[src/rtl/draw_text.sv]
// Scaled bitmap-font string renderer: one framebuffer write per cycle, glyph rows fetched from a font ROM.
// Optional macro DRAW_TEXT_CLIP_EN suppresses writes outside the visible screen area.
module draw_text #(
  parameter int PIXEL_X_WIDTH   = 10,
  parameter int PIXEL_Y_WIDTH   = 9,
  parameter int PIXEL_X_MAX     = 639,
  parameter int PIXEL_Y_MAX     = 479,
  parameter int H_RES           = 640,
  parameter int VGA_ADDR_WIDTH  = 19,
  parameter int COLOR_ID_WIDTH  = 8,
  parameter int CHAR_CODE_WIDTH = 8,
  parameter int GLYPH_W         = 5,
  parameter int GLYPH_H         = 9,
  parameter int MAX_LEN         = 16,
  parameter int LEN_WIDTH       = 5
) (
  input  logic                       clk,
  input  logic                       rst,
  input  logic                       istart,
  input  logic [PIXEL_X_WIDTH-1:0]   x,
  input  logic [PIXEL_Y_WIDTH-1:0]   y,
  input  logic [LEN_WIDTH-1:0]       len,
  input  logic [3:0]                 scale,
  input  logic [COLOR_ID_WIDTH-1:0]  idata_fg,
  input  logic [COLOR_ID_WIDTH-1:0]  idata_bg,
  input  logic                       itransparent,
  output logic [LEN_WIDTH-1:0]       ochar_idx,
  input  logic [CHAR_CODE_WIDTH-1:0] ichar_code,
  output logic [CHAR_CODE_WIDTH-1:0] ofont_code,
  output logic [3:0]                 ofont_row,
  input  logic [GLYPH_W-1:0]         ifont_bits,
  output logic                       obusy,
  output logic                       odone,
  output logic [VGA_ADDR_WIDTH-1:0]  oaddr,
  output logic [COLOR_ID_WIDTH-1:0]  odata,
  output logic                       owren
);

  localparam int XW  = PIXEL_X_WIDTH + 1;
  localparam int YW  = PIXEL_Y_WIDTH + 1;
  localparam int UCW = $clog2(GLYPH_W + 1);
  localparam int URW = $clog2(GLYPH_H + 1);

  typedef enum logic [2:0] {IDLE, FETCH, WAIT, DRAW, DONE} state_t;

  state_t                    state;
  logic [XW-1:0]             cell_x_r;
  logic [XW-1:0]             px_r;
  logic [YW-1:0]             y_r;
  logic [YW-1:0]             py_r;
  logic [LEN_WIDTH-1:0]      len_r;
  logic [3:0]                scale_r;
  logic [COLOR_ID_WIDTH-1:0] fg_r;
  logic [COLOR_ID_WIDTH-1:0] bg_r;
  logic                      transp_r;
  logic [GLYPH_W-1:0]        bits_r;
  logic [UCW-1:0]            ucol_r;
  logic [3:0]                usub_r;
  logic [3:0]                uline_r;
  logic [URW-1:0]            urow_r;

  logic                      unit_end_s;
  logic                      line_end_s;
  logic                      adv_s;
  logic [UCW-1:0]            ucol_n_s;
  logic [XW-1:0]             cell_step_s;
  logic [XW-1:0]             wr_px_s;
  logic [YW-1:0]             wr_py_s;
  logic                      wr_fg_s;
  logic                      wr_en_s;
  logic [VGA_ADDR_WIDTH-1:0] wr_addr_s;
  logic [COLOR_ID_WIDTH-1:0] wr_data_s;

  // Unit column c (1..GLYPH_W) maps to bitmap bit GLYPH_W-c; column 0 is spacing.
  function automatic logic fg_bit(input logic [GLYPH_W-1:0] bits, input logic [UCW-1:0] ucol);
    logic r;
    r = 1'b0;
    for (int c = 1; c <= GLYPH_W; c++) begin
      r = (ucol == UCW'(c)) ? bits[GLYPH_W-c] : r;
    end
    return r;
  endfunction

  // Describe the pixel about to be entered, so its write is visible during its own DRAW cycle.
  always_comb begin
    unit_end_s  = (usub_r == scale_r);
    line_end_s  = (ucol_r == UCW'(GLYPH_W)) && unit_end_s;
    adv_s       = (state == DRAW) && !line_end_s;
    ucol_n_s    = unit_end_s ? ucol_r + UCW'(1) : ucol_r;
    cell_step_s = XW'((GLYPH_W + 1) * (32'(scale_r) + 32'd1));
    if (adv_s) begin
      wr_px_s = px_r + XW'(1);
      wr_py_s = py_r;
      wr_fg_s = fg_bit(bits_r, ucol_n_s);
    end else begin
      wr_px_s = cell_x_r;
      wr_py_s = (state == DRAW) ? py_r + YW'(1) : py_r;
      wr_fg_s = 1'b0;
    end
    wr_en_s = wr_fg_s || !transp_r;
`ifdef DRAW_TEXT_CLIP_EN
    if ((wr_px_s > XW'(PIXEL_X_MAX)) || (wr_py_s > YW'(PIXEL_Y_MAX))) begin
      wr_en_s = 1'b0;
    end else begin
      wr_en_s = wr_en_s;
    end
`endif
    if (wr_en_s) begin
      wr_addr_s = VGA_ADDR_WIDTH'(wr_py_s) * VGA_ADDR_WIDTH'(H_RES) + VGA_ADDR_WIDTH'(wr_px_s);
      wr_data_s = wr_fg_s ? fg_r : bg_r;
    end else begin
      wr_addr_s = '0;
      wr_data_s = '0;
    end
  end

  // Control FSM, scan counters and registered outputs.
  always_ff @(posedge clk) begin
    if (rst) begin
      state      <= IDLE;
      cell_x_r   <= '0;
      px_r       <= '0;
      y_r        <= '0;
      py_r       <= '0;
      len_r      <= '0;
      scale_r    <= 4'd0;
      fg_r       <= '0;
      bg_r       <= '0;
      transp_r   <= 1'b0;
      bits_r     <= '0;
      ucol_r     <= '0;
      usub_r     <= 4'd0;
      uline_r    <= 4'd0;
      urow_r     <= '0;
      ochar_idx  <= '0;
      ofont_code <= '0;
      ofont_row  <= 4'd0;
      obusy      <= 1'b0;
      odone      <= 1'b0;
      oaddr      <= '0;
      odata      <= '0;
      owren      <= 1'b0;
    end else begin
      owren <= 1'b0;
      oaddr <= '0;
      odata <= '0;
      odone <= 1'b0;
      case (state)
        IDLE, DONE: begin
          state <= IDLE;
          if (istart) begin
            cell_x_r   <= XW'(x);
            y_r        <= YW'(y);
            py_r       <= YW'(y);
            len_r      <= len;
            scale_r    <= scale;
            fg_r       <= idata_fg;
            bg_r       <= idata_bg;
            transp_r   <= itransparent;
            urow_r     <= '0;
            ofont_code <= ichar_code;
            ofont_row  <= 4'd0;
            if (len == LEN_WIDTH'(0)) begin
              state <= DONE;
              odone <= 1'b1;
            end else begin
              state <= FETCH;
              obusy <= 1'b1;
            end
          end
        end
        FETCH: state <= WAIT;
        WAIT: begin
          // Unit row 0 is the spacing row: its fetched bits are discarded.
          bits_r  <= (urow_r == URW'(0)) ? '0 : ifont_bits;
          px_r    <= cell_x_r;
          ucol_r  <= '0;
          usub_r  <= 4'd0;
          uline_r <= 4'd0;
          // Step the string index early so the next code is ready when the last row ends.
          if (urow_r == URW'(GLYPH_H)) ochar_idx <= ochar_idx + LEN_WIDTH'(1);
          owren <= wr_en_s;
          oaddr <= wr_addr_s;
          odata <= wr_data_s;
          state <= DRAW;
        end
        DRAW: begin
          if (!line_end_s) begin
            px_r <= px_r + XW'(1);
            if (unit_end_s) begin
              usub_r <= 4'd0;
              ucol_r <= ucol_n_s;
            end else begin
              usub_r <= usub_r + 4'd1;
            end
            owren <= wr_en_s;
            oaddr <= wr_addr_s;
            odata <= wr_data_s;
          end else if (uline_r != scale_r) begin
            uline_r <= uline_r + 4'd1;
            px_r    <= cell_x_r;
            py_r    <= py_r + YW'(1);
            ucol_r  <= '0;
            usub_r  <= 4'd0;
            owren   <= wr_en_s;
            oaddr   <= wr_addr_s;
            odata   <= wr_data_s;
          end else if (urow_r != URW'(GLYPH_H)) begin
            urow_r    <= urow_r + URW'(1);
            py_r      <= py_r + YW'(1);
            ofont_row <= 4'(urow_r);
            state     <= FETCH;
          end else if (ochar_idx != len_r) begin
            urow_r     <= '0;
            py_r       <= y_r;
            cell_x_r   <= cell_x_r + cell_step_s;
            ofont_code <= ichar_code;
            ofont_row  <= 4'd0;
            state      <= FETCH;
          end else begin
            ochar_idx <= '0;
            obusy     <= 1'b0;
            odone     <= 1'b1;
            state     <= DONE;
          end
        end
        default: state <= IDLE;
      endcase
    end
  end

endmodule

[config.mk]
export PLATFORM = asap7
export DESIGN_NAME = draw_text
export DESIGN_NICKNAME = d
export VERILOG_FILES = /design/src/rtl/draw_text.sv
export SDC_FILE = /design/constraint.sdc
export NUM_CORES = 1
export LEC_CHECK = 0
export BUFFER_PORTS_ARGS = -buffer_cell BUFx2_ASAP7_75t_R
export CORE_MARGIN = 1.2
export CORE_UTILIZATION = 55
export CORNER = TC
export DETAILED_ROUTE_END_ITERATION = 12
export GPL_TIMING_DRIVEN = 0
export PLACE_DENSITY = 0.76
export SLEW_MARGIN = 20
export SYNTH_ARGS = -nofsm -noshare
export SYNTH_HDL_FRONTEND = slang
export SYNTH_SLANG_ARGS = --single-unit
[constraint.sdc]
# times in ps, capacitances in fF
create_clock -name clk -period 776 [get_ports clk]
set_input_delay 0 -clock clk [delete_from_list [all_inputs] [get_ports clk]]
set_output_delay 0 -clock clk [all_outputs]
set_load 0.5 [all_outputs]
[asap7_excerpts/config.mk]
# Some lines of asap7/config.mk
# The design's config.mk overrides what is set with ?=.
export DONT_USE_CELLS          = *x1p*_ASAP7* *xp*_ASAP7*
export DONT_USE_CELLS          += SDF* ICG*
export MIN_ROUTING_LAYER       ?= M2
export MIN_CLK_ROUTING_LAYER   ?= M4
export MAX_ROUTING_LAYER       ?= M7
[asap7_excerpts/tech.lef]
# Some lines of asap7/lef/asap7_tech_1x_201209.lef
LAYER M1
  TYPE ROUTING ;
  DIRECTION VERTICAL ;
  PITCH 0.036 ;
  WIDTH 0.018 ;
END M1
LAYER M2
  TYPE ROUTING ;
  DIRECTION HORIZONTAL ;
  WIDTH 0.018 ;
  PITCH 0.045 0.036 ;
END M2
LAYER M3
  TYPE ROUTING ;
  DIRECTION VERTICAL ;
  PITCH 0.036 ;
  WIDTH 0.018 ;
END M3
LAYER M4
  TYPE ROUTING ;
  DIRECTION HORIZONTAL ;
  PITCH 0.048 ;
  WIDTH 0.024 ;
END M4
LAYER M5
  TYPE ROUTING ;
  DIRECTION VERTICAL ;
  PITCH 0.048 ;
  WIDTH 0.024 ;
END M5
LAYER M6
  TYPE ROUTING ;
  DIRECTION HORIZONTAL ;
  PITCH 0.064 ;
  WIDTH 0.032 ;
END M6
LAYER M7
  TYPE ROUTING ;
  DIRECTION VERTICAL ;
  PITCH 0.064 ;
  WIDTH 0.032 ;
  TYPE ROUTING ;
  DIRECTION VERTICAL ;
END M7
# Some lines of asap7/lef/asap7sc7p5t_28_R_1x_220121a.lef
SITE asap7sc7p5t
  CLASS CORE ;
  SIZE 0.054 BY 0.270 ;
END asap7sc7p5t
[asap7_excerpts/setRC.tcl]
# Some lines of asap7/setRC.tcl
# Resistance in kohm and capacitance in fF, per um of wire. Final timing uses extracted values instead.
set_layer_rc -layer M2 -resistance 4.62311E-02 -capacitance 1.84542E-01
set_layer_rc -layer M3 -resistance 3.63251E-02 -capacitance 1.53955E-01
set_layer_rc -layer M4 -resistance 2.03083E-02 -capacitance 1.89434E-01
set_layer_rc -layer M5 -resistance 1.93005E-02 -capacitance 1.71593E-01
set_layer_rc -layer M6 -resistance 1.18619E-02 -capacitance 1.76146E-01
set_layer_rc -layer M7 -resistance 1.25311E-02 -capacitance 1.47030E-01
set_wire_rc -signal -resistance 3.23151E-02 -capacitance 1.73323E-01
set_wire_rc -clock -resistance 5.13971E-02 -capacitance 1.44549E-01
[asap7_excerpts/cells.lib]
/* Excerpt of the cell library that the flow read, with its values unchanged. It holds, for a
   selection of cell families, the type with the most instances after synthesis of run 1. It also
   covers part of the worst setup path after synthesis of run 1. Delay tables are given for some
   arcs of that path. Where several tables fit an arc's edges, the slowest sets its delay; tables
   that set no delay on this path are left out. The other tables are samples, cut to their first
   index points. Units and nominal conditions, the same in each file, are given once. Other cells,
   attributes and tables are omitted. */
/* asap7/lib/NLDM/asap7sc7p5t_INVBUF_RVT_TT_nldm_220122.lib.gz */
library (asap7sc7p5t_INVBUF_RVT_TT_nldm_211120) {
  delay_model : table_lookup;
  capacitive_load_unit (1,ff);
  leakage_power_unit : "1pW";
  time_unit : "1ps";
  voltage_unit : "1V";
  nom_temperature : 25;
  nom_voltage : 0.7;
  operating_conditions (PVT_0P7V_25C) {
    process : 1;
    temperature : 25;
    voltage : 0.7;
  }
  lu_table_template (delay_template_7x7_x1) {
    variable_1 : input_net_transition;
    variable_2 : total_output_net_capacitance;
  }
  cell (BUFx2_ASAP7_75t_R) {
    area : 0.0729;
    pin (Y) {
      direction : output;
      function : "A";
      timing () {
        related_pin : "A";
        timing_sense : positive_unate;
        timing_type : combinational;
        cell_rise (delay_template_7x7_x1) {
          index_1 ("5, 10, 20, 40, 80, 160, 320");
          index_2 ("1.44, 2.88, 5.76, 11.52, 23.04, 46.08, 92.16");
          values ( \
            "17.1391, 20.4947, 26.5415, 38.1179, 60.9729, 106.576, 197.685", \
            "18.9382, 22.2233, 28.3809, 39.8884, 62.7182, 108.327, 199.436", \
            "22.2077, 25.515, 31.5351, 43.0399, 65.9169, 111.526, 202.637", \
            "27.6291, 31.04, 37.1229, 48.6769, 71.4952, 117.088, 208.215", \
            "34.9755, 38.488, 44.615, 56.2311, 79.1033, 124.755, 215.846", \
            "44.65, 48.4698, 54.6971, 66.3408, 89.2373, 135.164, 226.117", \
            "56.8816, 61.3067, 67.9985, 79.7046, 102.412, 148.057, 239.265" \
          );
        }
      }
    }
    pin (A) {
      direction : input;
      capacitance : 0.534279;
    }
  }
  cell (INVx1_ASAP7_75t_R) {
    area : 0.04374;
    leakage_power () {
      value : 51.1588;
    }
    pin (Y) {
      direction : output;
      function : "!A";
    }
    pin (A) {
      direction : input;
      capacitance : 0.619928;
    }
  }
}
/* asap7/lib/NLDM/asap7sc7p5t_SEQ_RVT_TT_nldm_220123.lib */
library (asap7sc7p5t_SEQ_RVT_TT_nldm_220123) {
  power_lut_template (passive_power_template_7x1) {
    variable_1 : input_transition_time;
  }
  cell (DFFHQNx1_ASAP7_75t_R) {
    area : 0.2916;
    leakage_power () {
      value : 229.737;
    }
    pin (QN) {
      direction : output;
      function : "IQN";
    }
    pin (CLK) {
      direction : input;
      capacitance : 0.474736;
      internal_power () {
        when : "(!D * !QN)";
        fall_power (passive_power_template_7x1) {
          index_1 ("5, 10, 20");
          values ( \
            "0.573837, 0.570405, 0.564506" \
          );
        }
      }
    }
    pin (D) {
      direction : input;
      capacitance : 0.558822;
    }
    ff (IQN,IQNN) {
      clocked_on : "CLK";
      next_state : "!D";
    }
  }
}
/* asap7/lib/NLDM/asap7sc7p5t_SIMPLE_RVT_TT_nldm_211120.lib.gz */
library (asap7sc7p5t_SIMPLE_RVT_TT_nldm_211120) {
  lu_table_template (delay_template_7x7_x1) {
    variable_1 : input_net_transition;
    variable_2 : total_output_net_capacitance;
  }
  power_lut_template (power_template_7x7_x1) {
    variable_1 : input_transition_time;
    variable_2 : total_output_net_capacitance;
  }
  cell (FAx1_ASAP7_75t_R) {
    area : 0.20412;
    pin (CON) {
      direction : output;
      function : "(!A * !B) + (!A * !CI) + (!B * !CI)";
      timing () {
        related_pin : "A";
        timing_sense : negative_unate;
        timing_type : combinational;
        when : "(!B * CI)";
        cell_fall (delay_template_7x7_x1) {
          index_1 ("5, 10, 20, 40, 80, 160, 320");
          index_2 ("0.72, 1.44, 2.88, 5.76, 11.52, 23.04, 46.08");
          values ( \
            "14.7375, 18.9506, 27.2955, 43.91, 77.0588, 143.327, 275.834", \
            "16.1809, 20.398, 28.7557, 45.3669, 78.5179, 144.797, 277.306", \
            "18.7123, 22.9261, 31.3277, 47.9456, 81.1168, 147.38, 279.917", \
            "22.7985, 27.4998, 36.1978, 52.8361, 86.0191, 152.272, 284.636", \
            "28.7793, 34.4601, 44.5073, 62.4114, 95.6877, 161.783, 294.456", \
            "36.8227, 44.2749, 56.6716, 77.9766, 114.517, 180.353, 313.023", \
            "46.5717, 56.7031, 73.5959, 101.069, 144.924, 218.833, 352.046" \
          );
        }
      }
    }
    pin (SN) {
      direction : output;
      function : "(A * B * !CI) + (A * !B * CI) + (!A * B * CI) + (!A * !B * !CI)";
    }
    pin (A) {
      direction : input;
      capacitance : 1.82696;
    }
    pin (B) {
      direction : input;
      capacitance : 1.99671;
    }
    pin (CI) {
      direction : input;
      capacitance : 1.49446;
    }
  }
  cell (NAND2x1_ASAP7_75t_R) {
    area : 0.08748;
    leakage_power () {
      value : 91.2355;
    }
    pin (Y) {
      direction : output;
      function : "(!A) + (!B)";
      internal_power () {
        related_pin : "B";
        rise_power (power_template_7x7_x1) {
          index_1 ("5, 10");
          index_2 ("0.72, 1.44, 2.88");
          values ( \
            "0.193895, 0.201608, 0.207855", \
            "0.186267, 0.19231, 0.1993" \
          );
        }
      }
    }
    pin (A) {
      direction : input;
      capacitance : 0.990183;
    }
    pin (B) {
      direction : input;
      capacitance : 0.990331;
    }
  }
}
-- Word level (Yosys, flattened, before mapping)
Cells that the tools add are included.
- output and inout bits: 47
- register bits after elaboration: 137
- input port bits: 61
- add/subtract/negate cells: 10
- mux-type cells: 92
- reductions and logical operators: 21
- eq/ne operators: 28
- $mul: 2
- operators with widths (operator ; number):
    two-way mux 11 bit ; 8
    two-way mux 8 bit ; 9
    two-way mux 10 bit ; 7
    two-way mux 19 bit ; 3
    two-way mux 4 bit ; 13
    one-hot mux 11 bit (2 select lines) ; 2
    one-hot mux 19 bit (2 select lines) ; 1
    one-hot mux 4 bit (2 select lines) ; 4
    one-hot mux 8 bit (2 select lines) ; 2
    two-way mux 3 bit ; 10
    two-way mux 5 bit ; 6
    two-way mux 1 bit ; 20
    one-hot mux 10 bit (2 select lines) ; 1
    adder 19 x 11 -> 19 bit ; 1
    inequality test 2 bit (second input constant) ; 7
    adder 4 x 1 -> 4 bit (second input constant) ; 3
    equality test 3 x 2 -> 1 bit (second input constant) ; 4
    equality test 3 bit (second input constant) ; 4
    multiplier 10 x 3 -> 12 bit (second input constant) ; 1
    one-hot mux 3 bit (4 select lines) ; 1
    AND reduction 6 bit ; 2
    adder 11 x 1 -> 11 bit (second input constant) ; 1
    adder 11 x 8 -> 11 bit ; 1
    adder 10 x 1 -> 10 bit (second input constant) ; 1
    31 further kinds ; 41

-- Longest topological paths before layout
Gate-level depths: netlist of run 1.
- depth in word-level cells: 14
- depth in mapped cells: 17

-- Worst setup path after synthesis of run 1
Ideal clock, no wire load.
- path kind: flip-flop to flip-flop
- start: reg scale_r[0]
- end: reg oaddr[18]
- setup time: 20.8 ps
- buffers on the path: 3
- slack: 193.0 ps
- stages on the path, launching flop included: 17
- arrival time: 562.2 ps
- period minus slack after synthesis: 583.0 ps
- path through: DFFHQNx1 BUFx12f XNOR2x2 AND4x1 BUFx2 AO21x1 BUFx2 AOI21x1 AO21x1 INVx1 FAx1 MAJx2 MAJx2 OR5x1 OR3x1 OR4x1 OAI21x1
- word-level cells in the longest chain between the ends: 14
- elaborated cells between the ends (all ways): 26
- classes of those cells: 1 x add/sub; 1 x mul; 7 x eq/ne; 13 x mux; 4 x reduce/logical
- RTL lines (what ; line ; text):
    from (decl) ; 52 ; logic [3:0] scale_r;
    from (signal assigned) ; 156 ; scale_r <= scale;
    branches (longest 13 deep; another with adder 19 x 11 -> 19 bit) ; -- ;
    one-hot mux 19 bit (2 select lines) (*) ; 148 ; case (state)
    to (signal assigned) ; 183 ; oaddr <= wr_addr_s;
    to (signal assigned) ; 197 ; oaddr <= wr_addr_s;
    to (signal assigned) ; 206 ; oaddr <= wr_addr_s;
    to (decl) ; 34 ; output logic [VGA_ADDR_WIDTH-1:0] oaddr,
Mark *: on every way between the ends.
A chain may end at the register's enable or synchronous reset.

-- Worst setup path in the final report of run 1
- start: reg scale_r[0]
- end: reg oaddr[17]
Same word-level chain as after synthesis.

-- Use of the excerpt's cells after synthesis of run 1
- cells by type (library cell ; number ; total area (sq um)):
    DFFHQNx1 ; 137 ; 39.949
    INVx1 ; 115 ; 5.030
    NAND2x1 ; 93 ; 8.136
    BUFx2 ; 57 ; 4.155
    FAx1 ; 4 ; 0.816
    types not in the excerpt (37) ; 548 ; 61.353
    all cells ; 954 ; 119.439

-- Slew, load and delay along the worst setup path after synthesis of run 1
Ideal clock, no wire load.
- path kind: flip-flop to flip-flop
- launch clock arrival: 0.0 ps
- arc by arc (library cell ; arc ; edges ; slew at the input (ps) ; fanout ; load capacitance (fF) ; cell delay (ps) ; arrival at the output (ps)):
    DFFHQNx1 ; CLK to QN ; rise to fall ; 0.0 ; 1 ; 2.34 ; 54.1 ; 54.1
    BUFx12f ; A to Y ; fall to fall ; 31.2 ; 10 ; 9.55 ; 26.6 ; 80.6
    XNOR2x2 ; A to Y ; fall to rise ; 11.6 ; 1 ; 0.57 ; 28.7 ; 109.3
    AND4x1 ; D to Y ; rise to rise ; 8.9 ; 6 ; 2.99 ; 41.9 ; 151.2
    BUFx2 ; A to Y ; rise to rise ; 33.8 ; 10 ; 5.69 ; 35.3 ; 186.5
    AO21x1 ; A2 to Y ; rise to rise ; 29.0 ; 4 ; 2.76 ; 32.0 ; 218.5
    BUFx2 ; A to Y ; rise to rise ; 28.7 ; 10 ; 6.51 ; 35.5 ; 253.9
    AOI21x1 ; B to Y ; rise to fall ; 32.4 ; 1 ; 0.57 ; 12.1 ; 266.1
    AO21x1 ; B to Y ; fall to fall ; 13.8 ; 2 ; 1.87 ; 27.6 ; 293.7
    INVx1 ; A to Y ; fall to rise ; 17.7 ; 2 ; 2.31 ; 17.9 ; 311.6
    FAx1 ; A to CON ; rise to fall ; 24.1 ; 2 ; 1.57 ; 24.6 ; 336.3
    MAJx2 ; A to Y ; fall to fall ; 34.4 ; 1 ; 0.96 ; 33.7 ; 370.0
    MAJx2 ; C to Y ; fall to fall ; 11.1 ; 4 ; 2.94 ; 32.7 ; 402.7
    OR5x1 ; C to Y ; fall to fall ; 17.3 ; 5 ; 3.96 ; 61.9 ; 464.6
    OR3x1 ; C to Y ; fall to fall ; 39.2 ; 4 ; 3.07 ; 45.0 ; 509.6
    OR4x1 ; C to Y ; fall to fall ; 27.6 ; 1 ; 1.25 ; 43.5 ; 553.1
    OAI21x1 ; B to Y ; fall to rise ; 17.9 ; 1 ; 0.56 ; 9.1 ; 562.2
- arrival time: 562.2 ps
- data required time: 755.2 ps
- slack: 193.0 ps

==> reports/results.txt, run 1 <==
status: completed
DR vias/cell: 7.160
Mapped Area: 119.4 sq um
area leader, netlist: DFFHQNx1
final hold violation count: 0
Setup-failing EPs final: 0
Yosys top cell area share: 33.45%
final period utilization: 83.07%
Clock Sinks: 137
GRT Total Usage: 12.54%
Initial DRC Count: 226
hold_sp: x[4]
Gate Count Post-Synth: 954
CP Class: reg -> reg
Final Wtd Congestion: 0.5934
min cycle time layout: 644.6 ps
M3 GRT Util: 26.09%
core area: 214.2 sq um
Routed WL per cell: 2.152 um
WHS Path Cells: 7
Hold Crit Class: in -> reg
htree depth: 4
clock-pin slew on the worst setup and hold paths: 17 ps
TritonCTS Buffers: 17
io pins: 108
synthesis warning total: 1
CP Launch Type: flip-flop
Filler cells: 1,051
Critical Path RT: 848 ps
DP Worst Slack: 141.3 ps
vias in the first global route: 9,518
Slew Limit Fails: 0
first-pass GRT wire length: 4.780 mm
syn_area_per_cell: 0.1252 sq um
number of I/O port buffers: 106
RSZ-0062 raised after global routing: false
Lkg Pwr: 0.1439 uW
Max-Cap Viols: 0
Slew headroom: 65.69%
die area: 293.6 sq um
top cells by area, synth: DFFHQNx1 (33%), OA211x2 (8.5%), NAND2x1 (6.8%)
R2R Path Start: scale_r[0]
#FFs+latches synth: 137
routed wire length: 3.079 mm
Post-DP Area: 130.3 sq um
Root Buffer: BUFx4
Die Ht: 17.14 um
Synth top cells by count: DFFHQNx1 (137), INVx1 (115), NAND2x1 (93)
PostCTS Resize Cnt: 0
skew final: 8.678 ps
GR Overflow Total: 0
CTS Hold Bufs: 231
Synth Net Count: 1,019
grt peak-use layer: M2
Max clock buf depth: 2
Reg-to-Reg End: oaddr[17]
Die Wd: 17.14 um
DR vias: 10,246
most common cell in the netlist: DFFHQNx1
TritonCTS clock tree: done
M4 Usage GRT: 3.897%
Final nets: 1,375
Worst Setup End Kind: flip-flop
PD cells: 5662 mW/mm^2
setup TNS: 0 ps
FMAX: 1551 MHz
Rows: 54
ys async rst share: 0%
Netlist cell types: 42
# DRC: 0
1st-pass router iterations: 4
largest net degree at the start of global routing: 17
worst-margin pin slew: 109.8 ps
R2R setup slack: 131 ps
HPWL Detailed: 2.041 mm
Antenna Diode Count: 0
postcts setup bufs: 0
Synth-to-Final Area Change: 28.98%
Main synth FF type: DFFHQNx1
Crit Path Max Fanout: 10
initial core utilization: 55.77%
M2 Track Usage GR: 27.39%
post-route ant nets: 0
FF-to-FF path depth: 16
crit path DAT: 716 ps
min setup slack post-route: 131.4 ps
Clock Latency Late Sink: 88 ps
Design Area, Final: 154.1 sq um
Seq/Total Area, Yosys: 33.45%
share of cells above drive strength 1: 52.00%
Hold EP: cell_x_r[4]
maximum vdd drop: 2.204 mV
## critical path, stage by stage (launching register included)
cell and delay (ps):
DFFHQNx1 60, BUFx12f 27, XNOR2x2 29, AND4x1 50, BUFx2 46, AO21x1 37, BUFx2 42, AOI21x1 14
AO21x1 30, INVx1 21, FAx1 27, MAJx2 35, MAJx2 34, OR5x1 65, OR3x1 47, XOR2x2 39
AND2x2 19
## layer usage
metal	vias up	routed length [um]
M1	3973	-
M2	5425	1087
M3	747	1521
M4	101	365
M5	0	104
M6	0	0
M7	-	0
## layout make-up
| class | instances | area (sq um) | share of cell area (%) |
|---|---|---|---|
| repair buffers | 337 | 24.57 | 15.95 |
| multi-input cells | 638 | 69.34 | 45.01 |
| well taps | 108 | 3.149 | 2.044 |
| clock buffers | 20 | 4.680 | 3.038 |
| inverters | 115 | 5.030 | 3.265 |
| clock inverters | 12 | 2.216 | 1.439 |
| flip-flops and latches | 137 | 39.95 | 25.93 |
| plain buffers | 64 | 5.118 | 3.322 |
## kinds of logic (layout without fill, tap and decap cells)
kind of cell	after synthesis	in the layout	share of synthesized area (%)
compound gates	263	263	24.35
xor+xnor	71	71	9.607
fa+ha+maj	18	18	2.222
buf+inv	179	548	8.496
flops	137	137	33.45
simple gates	286	286	21.88
## sequential cells by signal (all words and copies together) (netlist names), 8 cells and up
register and flops:
cell_x_r 11, odata 8, bg_r 8, y_r 9, oaddr 19, ofont_code 8
fg_r 8, px_r 11, py_r 10
## stage by stage
| stage | total power [uW] | util [%] | instances | hold WS (ps) |
|---|---|---|---|---|
| floorplan | 552.6 | - | 954 | 4.589 |
| global placement | 595.2 | 60.85 | 1168 | 23.20 |
| detailed placement | 597.4 | 60.85 | 1168 | 23.17 |
| CTS | 863.9 | 71.94 | 1431 | 5.877 |
| global route | 893.7 | 71.94 | 1431 | 6.640 |
| finish | 872.2 | 71.94 | 1431 | 7.776 |
## placed cells by master, fill, tap and decap left out, drive strengths merged, types with 2 or more instances in the layout
cell type,count
OA21,25
CKINVDC,4
AO21,80
OAI22,5
BUF,421
NOR2,28
OAI21,24
OR4,18
AOI211,5
AND3,23
DFFHQN,137
AO32,5
AND5,6
OA211,87
XNOR2,46
AO221,4
FA,4
MAJ,14
NOR3,2
OR5,9
AO22,3
OR3,38
OA222,3
AOI21,17
AND4,13
AND2,38
NAND2,93
XOR2,25
OR2,17
INV,123
## how the worst max path moves through the flow
stage,from,end,slack (ps)
global placement,scale_r[0],oaddr[17],147
finish,scale_r[0],oaddr[17],131
detailed placement,scale_r[0],oaddr[18],141
CTS,scale_r[0],oaddr[17],139
floorplan,scale_r[0],oaddr[18],193
global route,scale_r[0],oaddr[18],118
## power by group
part | total [uW] | switching, uW | internal, uW
Combinational | 351 | 173 | 177
Clock | 242 | 103 | 139
Sequential | 279 | 21.6 | 257
No activity file was read; power rests on OpenSTA's default activity.
==> inputs of run 2 (changes only) <==
- ABC_AREA: default -> 1
- CORE_UTILIZATION: 55 -> 54
- PLACE_DENSITY: 0.76 -> 0.78
- clock period: 776 -> 575 ps (I/O delays scaled with it)
==> run 2 against run 1 <==
  * Highest routed layer unchanged
  * First-iteration DRC count is 40% lower
  * Cell count rose by 3.9%
  * Register-to-register slack worse by 100 ps
  * Critical endpoint is now oaddr[16]
  * Non-clock buffer count shrank 9
  * Routed wire length is 12% lower
  * Hold slack got worse by 5.6 ps
  * Global-route usage is 1.5 points lower
  * Clock-buffer cell count fell by 2
  * Sequential power increased by 44%
  * Sequential share of layout area fell by 0.54 points
  * Setup slack lost 100 ps
==> reports/results.txt, run 2 <==
Filler cells: 1,078
critical path cell sequence: BUFx6f -> XOR2x1 -> NOR2x2 -> NAND2x2 -> NOR2x2 -> BUFx6f -> NOR2x2 -> BUFx3 -> OA21x2 -> AND2x2 -> FAx1 -> INVx1 -> NAND3x1 -> AOI21x1 -> NAND2x2 -> NOR2x2 -> NAND3x2 -> INVx4 -> NAND2x2 -> NAND2x2 -> NOR2x2
DR vias/cell: 6.636
core area: 222.1 sq um
ys async rst share: 0%
clock-pin slew on the worst setup and hold paths: 18 ps
Max-Cap Viols: 0
DR vias: 9,867
top cells by area, synth: DFFHQNx1 (33%), OA21x2 (7.1%), AOI21x1 (6.5%)
TritonCTS Buffers: 17
Synth top cells by count: INVx1 (164), DFFHQNx1 (137), OA21x2 (85)
slowest CP cell: DFFHQNx1
largest net degree at the start of global routing: 20
Gate Count Post-Synth: 996
top cell family by delay on the critical path: simple AND/OR/NAND/NOR gates
vias in the first global route: 9,227
number of I/O port buffers: 106
CP Launch Type: flip-flop
Top Registers: oaddr x19, cell_x_r x11, px_r x11
io pins: 108
Seq/Total Area, Yosys: 32.87%
Yosys top cell area share: 32.87%
maximum vdd drop: 3.035 mV
Worst Setup End Kind: flip-flop
syn_area_per_cell: 0.1220 sq um
Clock Sinks: 137
final core occ: 70.86%
DP Worst Slack: -45.91 ps
commonest non-fill, non-tap cell in the layout: BUFx2
Main synth FF type: DFFHQNx1
HPWL Detailed: 1.890 mm
Clock Latency Late Sink: 87 ps
final hold violation count: 0
initial core utilization: 54.71%
RSZ-0062 raised after global routing: false
Final Wtd Congestion: 0.5813
min setup slack post-route: 29.16 ps
die area: 302.8 sq um
CP Class: reg -> reg
Lkg Pwr: 0.1425 uW
Initial DRC Count: 136
area leader, netlist: DFFHQNx1
share of cells above drive strength 1: 48.15%
htree depth: 4
critical path buffer and inverter count: 5
setup TNS: 0 ps
Final nets: 1,429
most frequent CP cell: NOR2x2
skew final: 7.831 ps
number of flip-flops in the largest register: 19
first-pass GRT wire length: 4.369 mm
routed wire length: 2.720 mm
Netlist cell types: 43
# DRC: 0
Root Buffer: BUFx4
most frequent cells in the layout: BUFx2 (381), INVx1 (163), DFFHQNx1 (136)
Rows: 55
worst-margin pin slew: 97.61 ps
final period utilization: 94.93%
#FFs+latches synth: 137
Routed WL per cell: 1.829 um
Crit Path Max Fanout: 13
synthesis warning total: 1
FMAX: 1832 MHz
1st-pass router iterations: 4
Critical Path RT: 646 ps
GRT Total Usage: 11.06%
Max clock buf depth: 2
Die Ht: 17.40 um
Slew headroom: 69.50%
most common cell in the netlist: INVx1
PD cells: 7777 mW/mm^2
GR Overflow Total: 0
Top reg by flops: oaddr
status: completed
Setup-failing EPs final: 0
Slew Limit Fails: 0
Mapped Area: 121.5 sq um
TritonCTS clock tree: done
CP max stage delay: 54 ps
min cycle time layout: 545.8 ps
post-route ant nets: 0
crit path DAT: 616 ps
Synth Net Count: 1,061
Antenna Diode Count: 0
Die Wd: 17.40 um
Hold Crit Class: in -> reg
Synth-to-Final Area Change: 29.53%
run 2: where the power goes:
group          switching, uW  internal, uW
combinational            274           245
sequential              38.4           362
clock                    146           158
total                    459           765
run 2: layout make-up:
cell class / instances / area [sq um] / share of cell area, %
Buffer: 41 / 3.368 / 2.140
Multi-Input combinational cell: 644 / 70.42 / 44.74
Clock inverter: 14 / 3.310 / 2.103
Clock buffer: 18 / 3.805 / 2.418
Inverter: 172 / 7.698 / 4.891
Tap cell: 110 / 3.208 / 2.038
Sequential cell: 137 / 39.96 / 25.39
Timing Repair Buffer: 351 / 25.63 / 16.28
run 2: metal layers:
metal / wire length (um) / share of wire, % / vias up / global-route usage [%]
M4: 279 / 10 / 86 / 3.054
M6: 0 / 0 / 0 / 0
M3: 1355 / 50 / 593 / 22.87
M2: 1005 / 37 / 5220 / 25.09
M1: - / - / 3968 / -
M7: 0 / 0 / - / 0
M5: 79 / 2.9 / 0 / 2.645
run 2: worst paths after layout:
check / start / to / slack, ps / cells past startpoint
max reg2reg: scale_r[0] / oaddr[16] / 29 / 21
max: scale_r[0] / oaddr[16] / 29 / 21
min reg2reg: y_r[5] / y_r[5] / 52 / 1
min: x[6] / cell_x_r[6] / 2 / 7
run 2: cell families (layout without fill, tap and decap cells):
| group | after synthesis | after routing | synth area share, % |
|---|---|---|---|
| DFF | 137 | 137 | 32.87 |
| xor gates and xnor gates | 56 | 56 | 7.439 |
| adders and majority gates | 6 | 6 | 0.8878 |
| AOI/OAI and AO/OA | 321 | 321 | 28.42 |
| and+or+nand+nor | 261 | 261 | 21.15 |
| buffers and inverters | 215 | 596 | 9.226 |
run 2: what timing repair did:
action / CTS / global route
hold buffers: 236 / 6
setup endpoints to repair: 5 / 0
resized for setup: 3 / 0
setup buffers: 3 / 0
hold endpoints to repair: 92 / 6
run 2: tightest hold or removal path, delay by kind of cell:
family	cells	cell delay, ps
buffers and inverters	5	85
AO/OA/AOI/OAI	2	17
run 2: stage by stage:
stage / hold WS [ps] / cells / total power, uW / area [sq um]
final: 2.141 / 1487 / 1224 / 157.4
after CTS: 0.1407 / 1481 / 1217 / 157.0
after global routing: 0.4693 / 1487 / 1260 / 157.4
after global placement: 24.70 / 1212 / 872.6 / 132.5
after detailed placement: 24.41 / 1212 / 877.8 / 132.5
after floorplan: 6.635 / 996 / 817.7 / 121.5
==> inputs of run 3 (changes only) <==
- CORE_ASPECT_RATIO: default -> 0.75
==> run 3 against run 2 <==
  * Sequential share of layout area is 0.36 points higher
  * Clock skew shrank 1.7 ps
  * Global-route usage up 0.35 points
  * Via count increased by 0.97%
  * Critical path type unchanged
==> reports/results.txt, run 3 (synthesis gave the netlist of run 2 again) <==
Top reg by flops: oaddr
clock-pin slew on the worst setup and hold paths: 15 ps
share of cells above drive strength 1: 47.77%
R2R Path Start: scale_r[2]
Multi-input gate area: 70.42 sq um
FF-to-FF path depth: 23
DR vias: 9,963
Hold Crit Class: in -> reg
Routed M4 length: 345 um
skew final: 6.102 ps
routed wl M3: 1.310 mm
DP Worst Slack: -44.46 ps
TritonCTS clock tree: done
sw power: 435.0 uW
1st-pass router iterations: 4
GRT Total Usage: 11.41%
io pins: 108
DR vias/cell: 6.819
number of I/O port buffers: 106
Filler cells: 1,027
hold_sp: y[8]
Clock Latency Late Sink: 86 ps
Routed WL per cell: 1.945 um
most frequent cells in the layout: BUFx2 (367), INVx1 (163), DFFHQNx1 (136)
Setup-failing EPs final: 0
first-pass GRT wire length: 4.492 mm
CP max stage delay: 54 ps
Clock Sinks: 137
CP Launch Type: flip-flop
vias in the first global route: 9,259
M2 wire length: 1.113 mm
crit path DAT: 620 ps
slowest CP cell: DFFHQNx1
Final nets: 1,419
core area: 219.3 sq um
min cycle time layout: 548.7 ps
Final Wtd Congestion: 0.5764
# DRC: 0
Hold EP: y_r[8]
Die Ht: 15.39 um
GR Overflow Total: 0
PD cells: 8028 mW/mm^2
post-route ant nets: 0
die area: 303.6 sq um
Die Wd: 19.72 um
most frequent CP cell: NOR2x2
Rows: 47
Top Registers: oaddr x19, cell_x_r x11, px_r x11
Slew Limit Fails: 0
Reg power frac: 32.3%
combinational power share: 41.8%
Initial DRC Count: 175
final core occ: 70.79%
switching portion of total power: 34.91%
WHS Path Cells: 7
min setup slack post-route: 26.31 ps
Antenna Diode Count: 0
number of flip-flops in the largest register: 19
RSZ-0062 raised after global routing: false
Worst Setup End Kind: flip-flop
Crit Path Max Fanout: 10
maximum vdd drop: 2.884 mV
routed wire length: 2.842 mm
Slew headroom: 70.13%
commonest non-fill, non-tap cell in the layout: BUFx2
status: completed
Lkg Pwr: 0.1435 uW
final period utilization: 95.42%
htree depth: 4
CP Class: reg -> reg
Max clock buf depth: 2
power share of the clock group: 25.8%
FF/Latch Area: 39.96 sq um
final hold slack: 2.062 ps
worst-margin pin slew: 95.58 ps
TritonCTS Buffers: 17
Root Buffer: BUFx4
Max-Cap Viols: 0
largest net degree at the start of global routing: 20
Internal Pwr Total: 811.0 uW
final hold violation count: 0
FMAX: 1823 MHz
R2R setup slack: 26 ps
Critical Path RT: 646 ps
HPWL Detailed: 1.971 mm
critical path cell sequence: BUFx6f -> XOR2x1 -> NOR2x2 -> NAND2x2 -> NOR2x2 -> BUFx6f -> NOR2x2 -> BUFx6f -> INVx2 -> BUFx4f -> AOI22x1 -> INVx1 -> FAx1 -> INVx1 -> NAND3x1 -> AOI21x1 -> NAND2x2 -> NOR2x2 -> NAND3x2 -> INVx4 -> NAND2x2 -> NAND2x2 -> NOR2x2
Reg-to-Reg End: oaddr[16]
Synth-to-Final Area Change: 27.74%
initial core utilization: 55.42%
==> run 3: cell types whose count changed in the layout (fill, tap and decap cells not counted), sizes merged <==
| cell | delta |
|---|---|
| BUF | -2 |
| CKINVDC | -8 |
==> run 3: timing repair <==
action / CTS / global route
resized for setup: 6 / 0
endpoints found under the hold margin: 84 / 3
endpoints found under the setup margin: 5 / 4
pin swaps: 2 / 4
hold buffers: 223 / 3
setup buffers: 2 / 6
==> run 3: worst max-delay path by stage <==
stage | from | to | slack (ps) | cells after the start
floorplan | scale_r[3] | oaddr[16] | 8 | 22
detailed placement | state[0] | oaddr[16] | -44 | 21
CTS | scale_r[0] | oaddr[16] | 0.9 | 23
global placement | scale_r[3] | oaddr[16] | -37 | 22
global route | scale_r[2] | oaddr[16] | 3 | 23
finish | scale_r[2] | oaddr[16] | 26 | 23
==> run 3: per-layer routing <==
| metal | GRT usage, % | vias up | share of wire (%) |
|---|---|---|---|
| M1 | - | 3947 | - |
| M4 | 3.354 | 77 | 12 |
| M7 | 0 | - | 0 |
| M3 | 21.55 | 645 | 46 |
| M6 | 0 | 0 | 0.035 |
| M5 | 2.696 | 4 | 2.5 |
| M2 | 28.10 | 5290 | 39 |
==> run 3: through the flow <==
| step | setup TNS (ps) | cells | power, uW | cell area [sq um] |
|---|---|---|---|---|
| after global routing | 0 | 1461 | 1282 | 155.2 |
| after CTS | 0 | 1452 | 1237 | 154.5 |
| after global placement | -97.90 | 1196 | 876.3 | 132.0 |
| after detailed placement | -125.7 | 1196 | 880.6 | 132.0 |
| after floorplan | 0 | 996 | 817.7 | 121.5 |
| final | 0 | 1461 | 1246 | 155.2 |
==> run 3: power groups by stage <==
stage          clock (uW)  sequential [uW]  combinational [uW]
3_3_place_gp            0              411                 465
3_5_place_dp            0              412                 469
5_1_grt               332              405                 545
2_1_floorplan           0              407                 411
4_1_cts               322              402                 513
6_report              322              403                 522
==> run 3: layout make-up <==
cell class / instances / share of cell area, %
repair buffers: 340 / 16.04
multi-input cells: 644 / 45.36
flip-flops and latches: 137 / 25.74
clock inverters: 6 / 0.3193
plain buffers: 42 / 2.282
well taps: 94 / 1.766
inverters: 172 / 4.959
clock buffers: 26 / 3.522
==> run 3: worst max-delay path: cells and delay by family (launching register included) <==
kind	cells	cell delay, ps
flops	1	54
buf+inv	8	168
compound gates	2	41
xor+xnor	1	26
simple gates	11	213
fa+ha+maj	1	25
